[src/rtl/legv8_cw_sequencer.sv]
// Programmable control-word sequencer: plays (cw, dwell, last) entries from a small store
// into the LEGv8 datapath ControlWord input, with stop-or-loop at program end.
module legv8_cw_sequencer #(
  parameter int unsigned CW_WIDTH = 40,
  parameter int unsigned DEPTH    = 16,
  parameter int unsigned DWELL_W  = 4
) (
  input  logic                     clock,
  input  logic                     reset,
  input  logic                     load_en,
  input  logic [$clog2(DEPTH)-1:0] load_addr,
  input  logic [CW_WIDTH-1:0]      load_cw,
  input  logic [DWELL_W-1:0]       load_dwell,
  input  logic                     load_last,
  input  logic                     loop_mode,
  input  logic                     start,
  input  logic                     halt,
  output logic [CW_WIDTH-1:0]      control_word,
  output logic [$clog2(DEPTH)-1:0] step_index,
  output logic                     busy,
  output logic                     done
);

  localparam int unsigned IW = $clog2(DEPTH);

  typedef enum logic [1:0] {
    IDLE = 2'd0,
    RUN  = 2'd1,
    DONE = 2'd2
  } state_t;

  state_t             state;
  logic [DWELL_W-1:0] dwell_cnt;

  logic [CW_WIDTH-1:0] cw_mem    [DEPTH];
  logic [DWELL_W-1:0]  dwell_mem [DEPTH];
  logic                last_mem  [DEPTH];

  // Entry 0 as seen by a start: a same-cycle load of entry 0 takes precedence
  logic                load_hits0;
  logic [CW_WIDTH-1:0] start_cw;
  logic [DWELL_W-1:0]  start_dwell;
  logic                entry_end;

  always_comb begin
    load_hits0  = load_en && (load_addr == IW'(0));
    start_cw    = load_hits0 ? load_cw    : cw_mem[0];
    start_dwell = load_hits0 ? load_dwell : dwell_mem[0];
    entry_end   = last_mem[step_index] || (step_index == IW'(DEPTH - 1));
  end

  // Program store; writes are blocked while a program is playing
  always_ff @(posedge clock) begin
    if (!reset && load_en && (state != RUN)) begin
      cw_mem[load_addr]    <= load_cw;
      dwell_mem[load_addr] <= load_dwell;
      last_mem[load_addr]  <= load_last;
    end
  end

  always_ff @(posedge clock) begin
    if (reset) begin
      state        <= IDLE;
      control_word <= '0;
      step_index   <= '0;
      busy         <= 1'b0;
      done         <= 1'b0;
      dwell_cnt    <= '0;
    end else begin
      case (state)
        IDLE, DONE: begin
          if (halt) begin
            state        <= IDLE;
            control_word <= '0;
            step_index   <= '0;
            busy         <= 1'b0;
            done         <= 1'b0;
            dwell_cnt    <= '0;
          end else if (start) begin
            state        <= RUN;
            control_word <= start_cw;
            step_index   <= '0;
            busy         <= 1'b1;
            done         <= 1'b0;
            dwell_cnt    <= start_dwell;
          end
        end
        RUN: begin
          if (halt) begin
            state        <= IDLE;
            control_word <= '0;
            step_index   <= '0;
            busy         <= 1'b0;
            done         <= 1'b0;
            dwell_cnt    <= '0;
          end else if (dwell_cnt != '0) begin
            dwell_cnt <= dwell_cnt - DWELL_W'(1);
          end else if (!entry_end) begin
            control_word <= cw_mem[step_index + IW'(1)];
            dwell_cnt    <= dwell_mem[step_index + IW'(1)];
            step_index   <= step_index + IW'(1);
          end else if (loop_mode) begin
            control_word <= cw_mem[0];
            dwell_cnt    <= dwell_mem[0];
            step_index   <= '0;
          end else begin
            state        <= DONE;
            control_word <= '0;
            busy         <= 1'b0;
            done         <= 1'b1;
          end
        end
        default: begin
          state        <= IDLE;
          control_word <= '0;
          step_index   <= '0;
          busy         <= 1'b0;
          done         <= 1'b0;
          dwell_cnt    <= '0;
        end
      endcase
    end
  end

endmodule

[config.mk]
export PLATFORM = ihp-sg13g2
export DESIGN_NAME = legv8_cw_sequencer
export DESIGN_NICKNAME = d
export VERILOG_FILES = /design/src/rtl/legv8_cw_sequencer.sv
export SDC_FILE = /design/constraint.sdc
export NUM_CORES = 1
export LEC_CHECK = 0
export ABC_CLOCK_PERIOD_IN_PS = 1600
export BUFFER_PORTS_ARGS = -buffer_cell sg13g2_buf_2
export CAP_MARGIN = 30
export CORE_ASPECT_RATIO = 1.25
export CORE_MARGIN = 25
export CORE_UTILIZATION = 25
export CTS_CLUSTER_SIZE = 7
export DETAILED_ROUTE_END_ITERATION = 7
export GPL_ROUTABILITY_DRIVEN = 0
export PLACE_DENSITY_LB_ADDON = 0.08
export SETUP_SLACK_MARGIN = 0.4
export SLEW_MARGIN = 20
export SYNTH_ARGS = -nofsm -noshare
export SYNTH_HDL_FRONTEND = slang
export SYNTH_SLANG_ARGS = --single-unit
export TNS_END_PERCENT = 5
[constraint.sdc]
create_clock -name clock -period 1.6 [get_ports clock]
set_clock_uncertainty 0.15 [all_clocks]
set_input_delay 0.16 -clock clock [delete_from_list [all_inputs] [get_ports clock]]
set_output_delay 0.16 -clock clock [all_outputs]
set_load 0.03 [all_outputs]
## Word-level counts from Yosys, hierarchy flattened

Memories as Yosys holds them, arrays and structs flattened. A register that Yosys moved wholly into a read port is not among the register bits.
Cells that the tools add are included.

- $add $sub $neg: 2
- Multiplexer cells: 48
- Reductions and logical operators: 13
- Equal/unequal tests: 10

Operator list:

| operator | number |
|---|---|
| 2-to-1 mux 40 bit | 7 |
| case mux 40 bit (2 select lines) | 1 |
| 2-to-1 mux 4 bit | 15 |
| case mux 4 bit (2 select lines) | 2 |
| 2-to-1 mux 1 bit | 14 |
| 2-to-1 mux 2 bit | 6 |
| != test 3 bit, second input constant | 4 |
| != test 5 bit, second input constant | 1 |
| adder 4 x 1 -> 4 bit, second input constant | 1 |
| equality test 4 bit, second input constant | 1 |
| logical NOT 4 bit | 1 |
| != test 4 bit, second input constant | 1 |
| case mux 1 bit (2 select lines) | 2 |
| case mux 2 bit (2 select lines) | 1 |
| AND reduction 2 bit | 2 |
| AND reduction 4 bit | 1 |
| nonzero test 4 bit | 1 |
| subtractor 4 x 1 -> 4 bit, second input constant | 1 |
| logical AND 1 bit | 3 |
| AND reduction 3 bit | 1 |
| equality test 2 x 1 -> 1 bit, second input constant | 1 |
| equality test 2 bit, second input constant | 1 |
| logical NOT 2 bit | 1 |
| != test 2 x 1 -> 1 bit, second input constant | 1 |
| other kinds (3) | 3 |

- RAM bits: 720
- Logic and storage cells: 82
- Bits in registers: 52
- Memories kept: 3
- Output and inout bits: 46

Memories:

| memory | depth | bits a word | read ports | clocked after Yosys merged registers in | write ports | RTL line | RTL |
|---|---|---|---|---|---|---|---|
| cw_mem | 16 | 40 | 2 | 0 | 1 | 35 | `logic [CW_WIDTH-1:0] cw_mem [DEPTH];` |
| dwell_mem | 16 | 4 | 2 | 0 | 1 | 36 | `logic [DWELL_W-1:0] dwell_mem [DEPTH];` |
| last_mem | 16 | 1 | 1 | 1 | 1 | 37 | `logic last_mem [DEPTH];` |

## Longest topological paths before layout

Gate-level depths: netlist of run 1.

- Depth after elaboration: 8
- Mapped depth: 10
- Gate-level depth less buffers: 6

## Least setup slack after synthesis of run 1

Ideal clock, no wire load.

- Path kind: register -> register
- Start: reg step_index[1]
- End: reg control_word[10]
- Arrival time: 1.332 ns
- Stages on the path, launching flop included: 9
- Clock period less this slack: 1.618 ns
- Required time: 1.315 ns
- Setup slack: -0.018 ns
- Path buffers: 3
- Cell sequence: dfrbpq_1 buf_2 buf_8 buf_2 mux4_1 mux2_1 mux2_1 o21ai_1 a221oi_1

- Word-level cells in the longest chain between the ends: 6
- Elaborated cells on any way between the ends: 8
- Those cells by class: add/sub: 1; eq/ne: 1; mux: 4; reduce/logical: 1; memory: 1

RTL lines:

| element | RTL line | RTL |
|---|---|---|
| from (decl) | 19 | `output logic [$clog2(DEPTH)-1:0] step_index,` |
| from (signal assigned) | 101 | `step_index <= step_index + IW'(1);` |
| adder 4 x 1 -> 4 bit or equality test 4 bit (tied branches) | 99, 49 |  |
| memory read (16 x 40 bit) or logical OR 1 bit (tied branches) | n/a |  |
| 2-to-1 mux 40 bit * | 98 | `end else if (!entry_end) begin` |
| 2-to-1 mux 40 bit * | 96 | `end else if (dwell_cnt != '0) begin` |
| 2-to-1 mux 40 bit * | 89 | `if (halt) begin` |
| case mux 40 bit (2 select lines) * | 70 | `case (state)` |
| to (signal assigned) | 81 | `control_word <= start_cw;` |
| to (signal assigned) | 99 | `control_word <= cw_mem[step_index + IW'(1)];` |
| to (signal assigned) | 103 | `control_word <= cw_mem[0];` |
| to (decl) | 18 | `output logic [CW_WIDTH-1:0] control_word,` |

Mark *: on every way between the ends. The rest lies on a longest branch, timed or not. The select of a mux whose other input is x is not followed.
A chain may end at the register's enable or synchronous reset.

==> metrics.md, run 1 <==
| Metric | Value |
|---|---|
| Status | `complete, but fails checks` |
| Violated checks | `fanout limit, setup timing` |
| Max Root-Sink Buffers | `3` |
| Syn Area/Cell | `27.0 um2` |
| Core area | `0.272 mm2` |
| Post-synthesis cell type count | `35` |
| Die H | `634 um` |
| Cell internal pwr | `0.0463 W` |
| Post-route ant nets | `0` |
| Site row count | `154` |
| Simple-Gate Fraction of Synth Area | `1.84%` |
| Die width | `517 um` |
| Reg clk slew, reported paths | `0.03 ns` |
| Post-synthesis mux area share | `33.6%` |
| Minimum clock period | `1.65 ns` |
| Setup Total Neg Slack | `-1.84 ns` |
| #FFs+latches synth | `774` |
| Period utilization | `103%` |
| Filler instances | `16,800` |
| Leak pwr | `12,200 nW` |
| Net Switching | `0.00973 W` |
| Via count | `22,800` |
| H-tree depth | `4` |
| DP Cell Count | `3,616` |
| Final setup margin | `-0.0534 ns` |
| Share of cells above drive strength 1 | `17.0%` |
| TritonCTS Buffers | `128` |
| Die area | `0.328 mm2` |
| Finish-stage setup viols | `104` |
| Layout Area Growth over Synthesis | `30.4%` |
| Hold WC Path Type | `in -> reg` |
| Post-Route WL | `166,000 um` |
| WP buf/inv | `4` |
| Via density | `5.91` |
| N_taps | `0` |
| Switching fraction of total power | `17.4%` |
| Design area | `0.0889 mm2` |
| Worst slew pin tran | `0.361 ns` |
| Port bufs | `100` |
| Max-slew violations | `0` |
| Clock sink count | `774` |
| Worst-Skew Late Latency | `0.38 ns` |
| Vias in the first global route | `25,700` |
| Sequential Power Share | `57.5%` |
| Most common cell on crit path | `buf_16` |
| First-pass GRT wire length | `235,000 um` |
| Clk pwr share | `32.4%` |
| Maximum vdd drop | `0.0122 V` |
| Inserted Diodes | `0` |
| Max-slew headroom | `85.6%` |
| Hold depth | `5` |
| Cell Pwr Density | `630 mW/mm2` |
| First DRT Iteration DRCs | `869` |
| Delay-heaviest family, CP | `compound AO/OA/AOI/OAI gates` |
| Initial antenna violation count | `1` |
| Synth Instances | `2,529` |
| Most frequent cells in the layout | `mux2_1, tiehi, dfrbpq_1` |
| Critical path arrival | `1.74 ns` |
| DRC errors left | `0` |
| Startpoint types | `flop` |
| Crit end category | `flop` |
| Synth warn | `1` |
| DP Area | `0.0787 mm2` |
| Total grt overflow | `0` |
| Max-fanout violation count | `1` |
| Worst Path Max Fanout | `8` |
| Initial Util | `25.1%` |
| CP max stage cell | `mux4_1` |
| Cell Chain, Critical Path | `mux4_1, a22oi_1, nand4_1, buf_4, buf_16, buf_16, buf_16, o21ai_1, o21ai_1, a221oi_1` |
| Xor/xnor cell area share of the yosys netlist | `0.0639%` |
| Routed wire per std cell | `43.0 um` |
| Crit. path cell count | `10` |
| Post-synthesis compound-gate area fraction | `3.04%` |
| Syn Std Cell Area | `0.0682 mm2` |
| Initial DRT Pass Iterations | `4` |
| Pre-CTS setup slack | `-0.244 ns` |
| Largest net degree at the start of global routing | `17` |
| Main combinational cell family by area after synthesis | `multiplexers` |
| DPL Wire Length | `122,000 um` |
| Root buf cell | `buf_16` |
| RSZ-0062 raised after global routing | `yes` |
| Combinational power share | `10.1%` |
| GRT Total Usage | `6.53%` |
| IO Pins | `101` |
| Final Non-Filler Cells | `3,856` |
| WP data required | `1.68 ns` |
| CP peak stage delay | `0.25 ns` |
| Hold Vio Cnt, Final | `0` |
| Most common cell after layout, fill and taps aside | `mux2_1` |
| Reg2Reg Depth | `10` |
| Fin nets | `3,905` |
| Critical path type | `reg -> reg` |
| F_max | `605 MHz` |
| MaxCap Viol Count | `0` |
| Clock tree from TritonCTS | `built` |
| Seq/Total Area, Yosys | `55.6%` |
## cell usage after synthesis
cell      number  share of area, %
nand3b_1       5             0.093
o21ai_1       89               1.2
dfrbpq_1     774                56
mux2_1       887                24
a22oi_1        1             0.016
or4_1          3             0.064
buf_8         57               2.0
nor2_2         1             0.016
and2_1         2             0.027
buf_1        122               1.3
nor3_1         8              0.11
inv_4          1             0.016
nor4_2         3             0.096
nand4_1        1             0.016
buf_2         52              0.69
buf_4         69               1.5
inv_1         46              0.37
and3_1         3             0.056
a21oi_1       58              0.77
a21o_1         6              0.11
nor3_2         2             0.048
tiehi          1             0.011
nor2b_2        1             0.019
nand2b_1      13              0.17
xor2_1         3             0.064
nand3_1       13              0.17
nand2_1       52              0.55
or3_1          1             0.019
and4_1         1             0.021
nor2_1        19              0.20
or2_1          4             0.053
nor4_1         4             0.064
nor2b_1        3             0.040
mux4_1       179                10
a221oi_1      45              0.96
## worst paths after layout
path / slack (ns) / start / to
setup / recovery: -0.05 / flop / control_word[17]
hold / removal: 0.11 / loop_mode / done
setup reg to reg: -0.05 / flop / control_word[17]
hold reg to reg: 0.16 / control_word[31] / control_word[31]
## cell families after synthesis
logic type / Yosys count
mux: 1066
flops: 774
buf+inv: 347
compound gates: 199
simple gates: 139
xor+xnor: 3
other cells: 1
## state kept, by name, summed over array words and instances (netlist names), named ones only
register      count
cw_mem          640
dwell_mem        64
control_word     40
last_mem         16
dwell_cnt         4
step_index        4
done              1
state             1
## through the flow
stage / utilization [%] / total power (W) / hold WS [ns]
CTS: 32.4 / 0.0563 / 0.00491
detailed placement: 29.0 / 0.0376 / 0.159
global route: 32.7 / 0.0579 / 0.0487
finish: 32.7 / 0.0560 / 0.108
global placement: 29.0 / 0.0375 / 0.157
floorplan: - / 0.0359 / 0.149
## worst min-delay path, delay by kind of cell
kind | cells | cell delay, ns
AO/OA/AOI/OAI | 1 | 0.07
buffers and inverters | 2 | 0.25
AND/OR/NAND/NOR | 2 | 0.11
## power groups by stage
stage          combinational, W  sequential [W]  clock [W]
3_3_place_gp            0.00513          0.0323          0
3_5_place_dp            0.00515          0.0324          0
4_1_cts                 0.00561          0.0323     0.0185
5_1_grt                 0.00616          0.0325     0.0192
6_report                0.00563          0.0322     0.0182
2_1_floorplan           0.00397          0.0319          0
## layer usage
metal   routed length [um]  GRT usage (%)  up-vias
Metal1                   -              -    12000
Metal2               87900           15.2    10600
Metal3               76700           11.2      170
Metal4                1130         0.0274        5
Metal5                  49              0        -
## final cells by class
cell class,instances,area (um2),share of cell area [%]
clock buffer,136,5920,6.66
tie,774,5620,6.32
sequential,774,38000,42.7
multi-input combinational,1407,26400,29.7
inverter,47,267,0.300
timing repair buffer,718,12700,14.3
## repair_timing
item,4_1_cts,5_1_grt
pin swaps,42,26
setup endpoints to repair,799,790
endpoints found under the hold margin,639,0
hold buffers,48,0
gates resized for setup,258,82
gates cloned,0,0
setup buffers,36,20
No activity file was read; power rests on OpenSTA's default activity.
==> run 2: changes to the inputs <==
- CTS_CLUSTER_DIAMETER: not set -> 60
- MAX_ROUTING_LAYER: not set -> Metal4
==> run 2 against run 1 <==
  * The flow still finishes with violations (fanout limit, setup timing)
  * Fmax decreased by 3.9%
  * First-iteration DRC count is 4.0% higher
  * Non-clock buffer count is 5 lower
  * Sequential share of layout area decreased by 1.5 points
  * Clock power grew 36%
  * Clock-buffer cell count grew 57
  * Register-to-register slack got worse by 0.07 ns
  * Critical path depth rose by 1
  * Hold slack got worse by 0.013 ns
  * Largest cell class unchanged
  * Largest power group unchanged
==> metrics.md, run 2 (synthesis results as in run 1) <==
| Metric | Value |
|---|---|
| Most common cell after layout, fill and taps aside | `mux2_1` |
| Initial DRT Pass Iterations | `4 (unchanged)` |
| Maximum vdd drop | `0.0118 V (-3.5%)` |
| Max-fanout violation count | `1 (unchanged)` |
| Root buf cell | `buf_16` |
| Max FFs per register | `640 (unchanged)` |
| First DRT Iteration DRCs | `904 (+4.0%)` |
| Via count | `23,000 (+1.1%)` |
| Post-Route WL | `166,000 um (-0.13%)` |
| RSZ-0062 raised after global routing | `yes` |
| Violated checks | `fanout limit, setup timing` |
| Die width | `517 um (unchanged)` |
| Worst slew pin tran | `0.355 ns (-0.00653 ns)` |
| Max Root-Sink Buffers | `4 (+1)` |
| Hold endpoint | `done` |
| Leak pwr | `12,100 nW (-0.98%)` |
| Vias in the first global route | `26,100 (+1.8%)` |
| Routed wire per std cell | `41.9 um (-2.6%)` |
| Delay-heaviest family, CP | `buffers and inverters` |
| Critical path type | `reg -> reg` |
| Final Non-Filler Cells | `3,952 (+2.5%)` |
| Site row count | `154 (unchanged)` |
| GRT Total Usage | `8.98% (+2.4 points)` |
| Largest Register | `cw_mem` |
| MaxCap Viol Count | `0 (unchanged)` |
| R2R setup slack | `-0.12 ns (-0.07 ns)` |
| Reg2reg end | `control_word[17]` |
| Die area | `0.328 mm2 (unchanged)` |
| Metal3 Use GR | `11.2% (unchanged)` |
| IO Pins | `101 (unchanged)` |
| Core area | `0.272 mm2 (unchanged)` |
| Hold Startpoint | `halt` |
| Port bufs | `100 (unchanged)` |
| Max-slew violations | `0 (unchanged)` |
| Max-slew headroom | `85.9% (+0.26 points)` |
| Worst-Skew Late Latency | `0.44 ns (+0.06 ns)` |
| Critical path arrival | `1.85 ns (+0.11 ns)` |
| Period utilization | `108% (+4.2 points)` |
| H-tree depth | `5 (+1)` |
| Startpoint types | `flop` |
| Via density | `5.83 (-1.4%)` |
| First-pass GRT wire length | `236,000 um (+0.55%)` |
| TritonCTS Buffers | `179 (+40%)` |
| Most frequent cells in the layout | `mux2_1, tiehi, dfrbpq_1` |
| Finish-stage setup viols | `134 (+29%)` |
| Reg2Reg Depth | `11 (+1)` |
| Final setup margin | `-0.121 ns (-0.0673 ns)` |
| Die H | `634 um (unchanged)` |
| Initial antenna violation count | `2 (+1)` |
| F_max | `581 MHz (-3.9%)` |
| Global Route Metal2 Usage | `15.2% (about the same)` |
| Post-route ant nets | `0 (unchanged)` |
| Hold depth | `5 (unchanged)` |
| GRT Metal4 Usage | `0.0448% (+0.017 points)` |
| Regs by FF count | `cw_mem x640, dwell_mem x64, control_word x40` |
| Total grt overflow | `0 (unchanged)` |
| Reg clk slew, reported paths | `0.02 ns (about the same)` |
| Clock tree from TritonCTS | `built` |
| Final Power | `0.0627 W (+12%)` |
| DRC errors left | `0 (unchanged)` |
| Hold WC Path Type | `in -> reg` |
| GR peak layer | `Metal2` |
| Worst Path Max Fanout | `8 (unchanged)` |
| Cell Chain, Critical Path | `mux4_1, a22oi_1, nand4_1, buf_4, buf_2, buf_16, buf_16, buf_8, o21ai_1, o21ai_1, a221oi_1` |
| CP peak stage delay | `0.25 ns (about the same)` |
| Crit end category | `flop` |
| Minimum clock period | `1.72 ns (+0.0673 ns)` |
| Cell Pwr Density | `680 mW/mm2 (+7.9%)` |
| Status | `complete, but fails checks` |
| Clock sink count | `774 (unchanged)` |
| Share of cells above drive strength 1 | `18.7% (+1.7 points)` |
| DP Cell Count | `3,616 (unchanged)` |
| Layout Area Growth over Synthesis | `35.2%` |
| DPL Wire Length | `122,000 um (unchanged)` |
| WP data required | `1.73 ns (+0.05 ns)` |
| WP buf/inv | `5 (+1)` |
| Initial Util | `25.1% (unchanged)` |
| Hold Vio Cnt, Final | `0 (unchanged)` |
| Fin nets | `3,951 (+1.2%)` |
| N_taps | `0 (unchanged)` |
| CP max stage cell | `mux4_1` |
| Largest net degree at the start of global routing | `17 (unchanged)` |
## run 2: cell count changes in the layout (fill, tap and decap cells not counted), moves of 18 or more
cell,previous run,this run
buf_8,161,184
inv_1,45,63
buf_16,228,288
buf_2,144,120
inv_2,0,18
## run 2: how the worst max path moves through the flow
stage / to / cells past startpoint / slack [ns] / startpoint
after CTS: cw_mem[15][32] / 9 / -0.09 / state[0]
final: control_word[17] / 11 / -0.12 / flop
after global routing: control_word[30] / 11 / -0.21 / flop
after floorplan: control_word[10] / 9 / 0.17 / step_index[0]
after detailed placement: cw_mem[9][27] / 9 / -0.24 / load_en
after global placement: cw_mem[12][32] / 9 / -0.26 / load_en
## run 2: power breakdown
part           switching (W)  internal [W]
registers            0.00134        0.0309
logic                0.00202       0.00363
clock network        0.00749        0.0173
## run 2: metrics by stage
| stage | hold WS, ns | setup TNS (ns) | util, % | worst slack (ns) | instance area [um2] |
|---|---|---|---|---|---|
| 2_1_floorplan | 0.149 | 0 | - | 0.167 | 74300 |
| 6_report | 0.0955 | -3.84 | 33.9 | -0.121 | 92200 |
| 5_1_grt | 0.0322 | -60.25 | 33.9 | -0.213 | 92200 |
| 3_5_place_dp | 0.159 | -108.77 | 29.0 | -0.244 | 78700 |
| 4_1_cts | -0.0171 | -16.37 | 33.4 | -0.0886 | 90700 |
| 3_3_place_gp | 0.157 | -109.44 | 29.0 | -0.255 | 78700 |
## run 2: routing by layer
metal	vias to the layer above	wire length (um)
Metal1	12200	-
Metal2	10700	88100
Metal3	159	76400
Metal4	0	1030
Metal5	-	0
## run 2: layout make-up
cell class,count,area [um2]
Antenna cell,1,5.44
Clock buffer,193,8560
Clock inverter,43,305
Fill cell,16700,179000
Inverter,47,267
Multi-Input combinational cell,1407,26400
Sequential cell,774,38000
Tie cell,774,5620
Timing Repair Buffer,713,13000
## run 2: worst reg2reg max path, stage delays in order, from the launching register on
cell and delay (ns):
dfrbpq_2 0.23, mux4_1 0.25, a22oi_1 0.09, nand4_1 0.11
buf_4 0.12, buf_2 0.09, buf_16 0.08, buf_16 0.09
buf_8 0.08, o21ai_1 0.10, o21ai_1 0.07, a221oi_1 0.13
## run 2: what timing repair did
item                                   in CTS  in global routing
endpoints found under the hold margin     665                  0
gates resized for setup                   227                145
setup endpoints to repair                 817                817
hold buffers                               49                  0
cloned                                      0                  0
pin swaps                                  44                 26
setup buffers                              29                 21
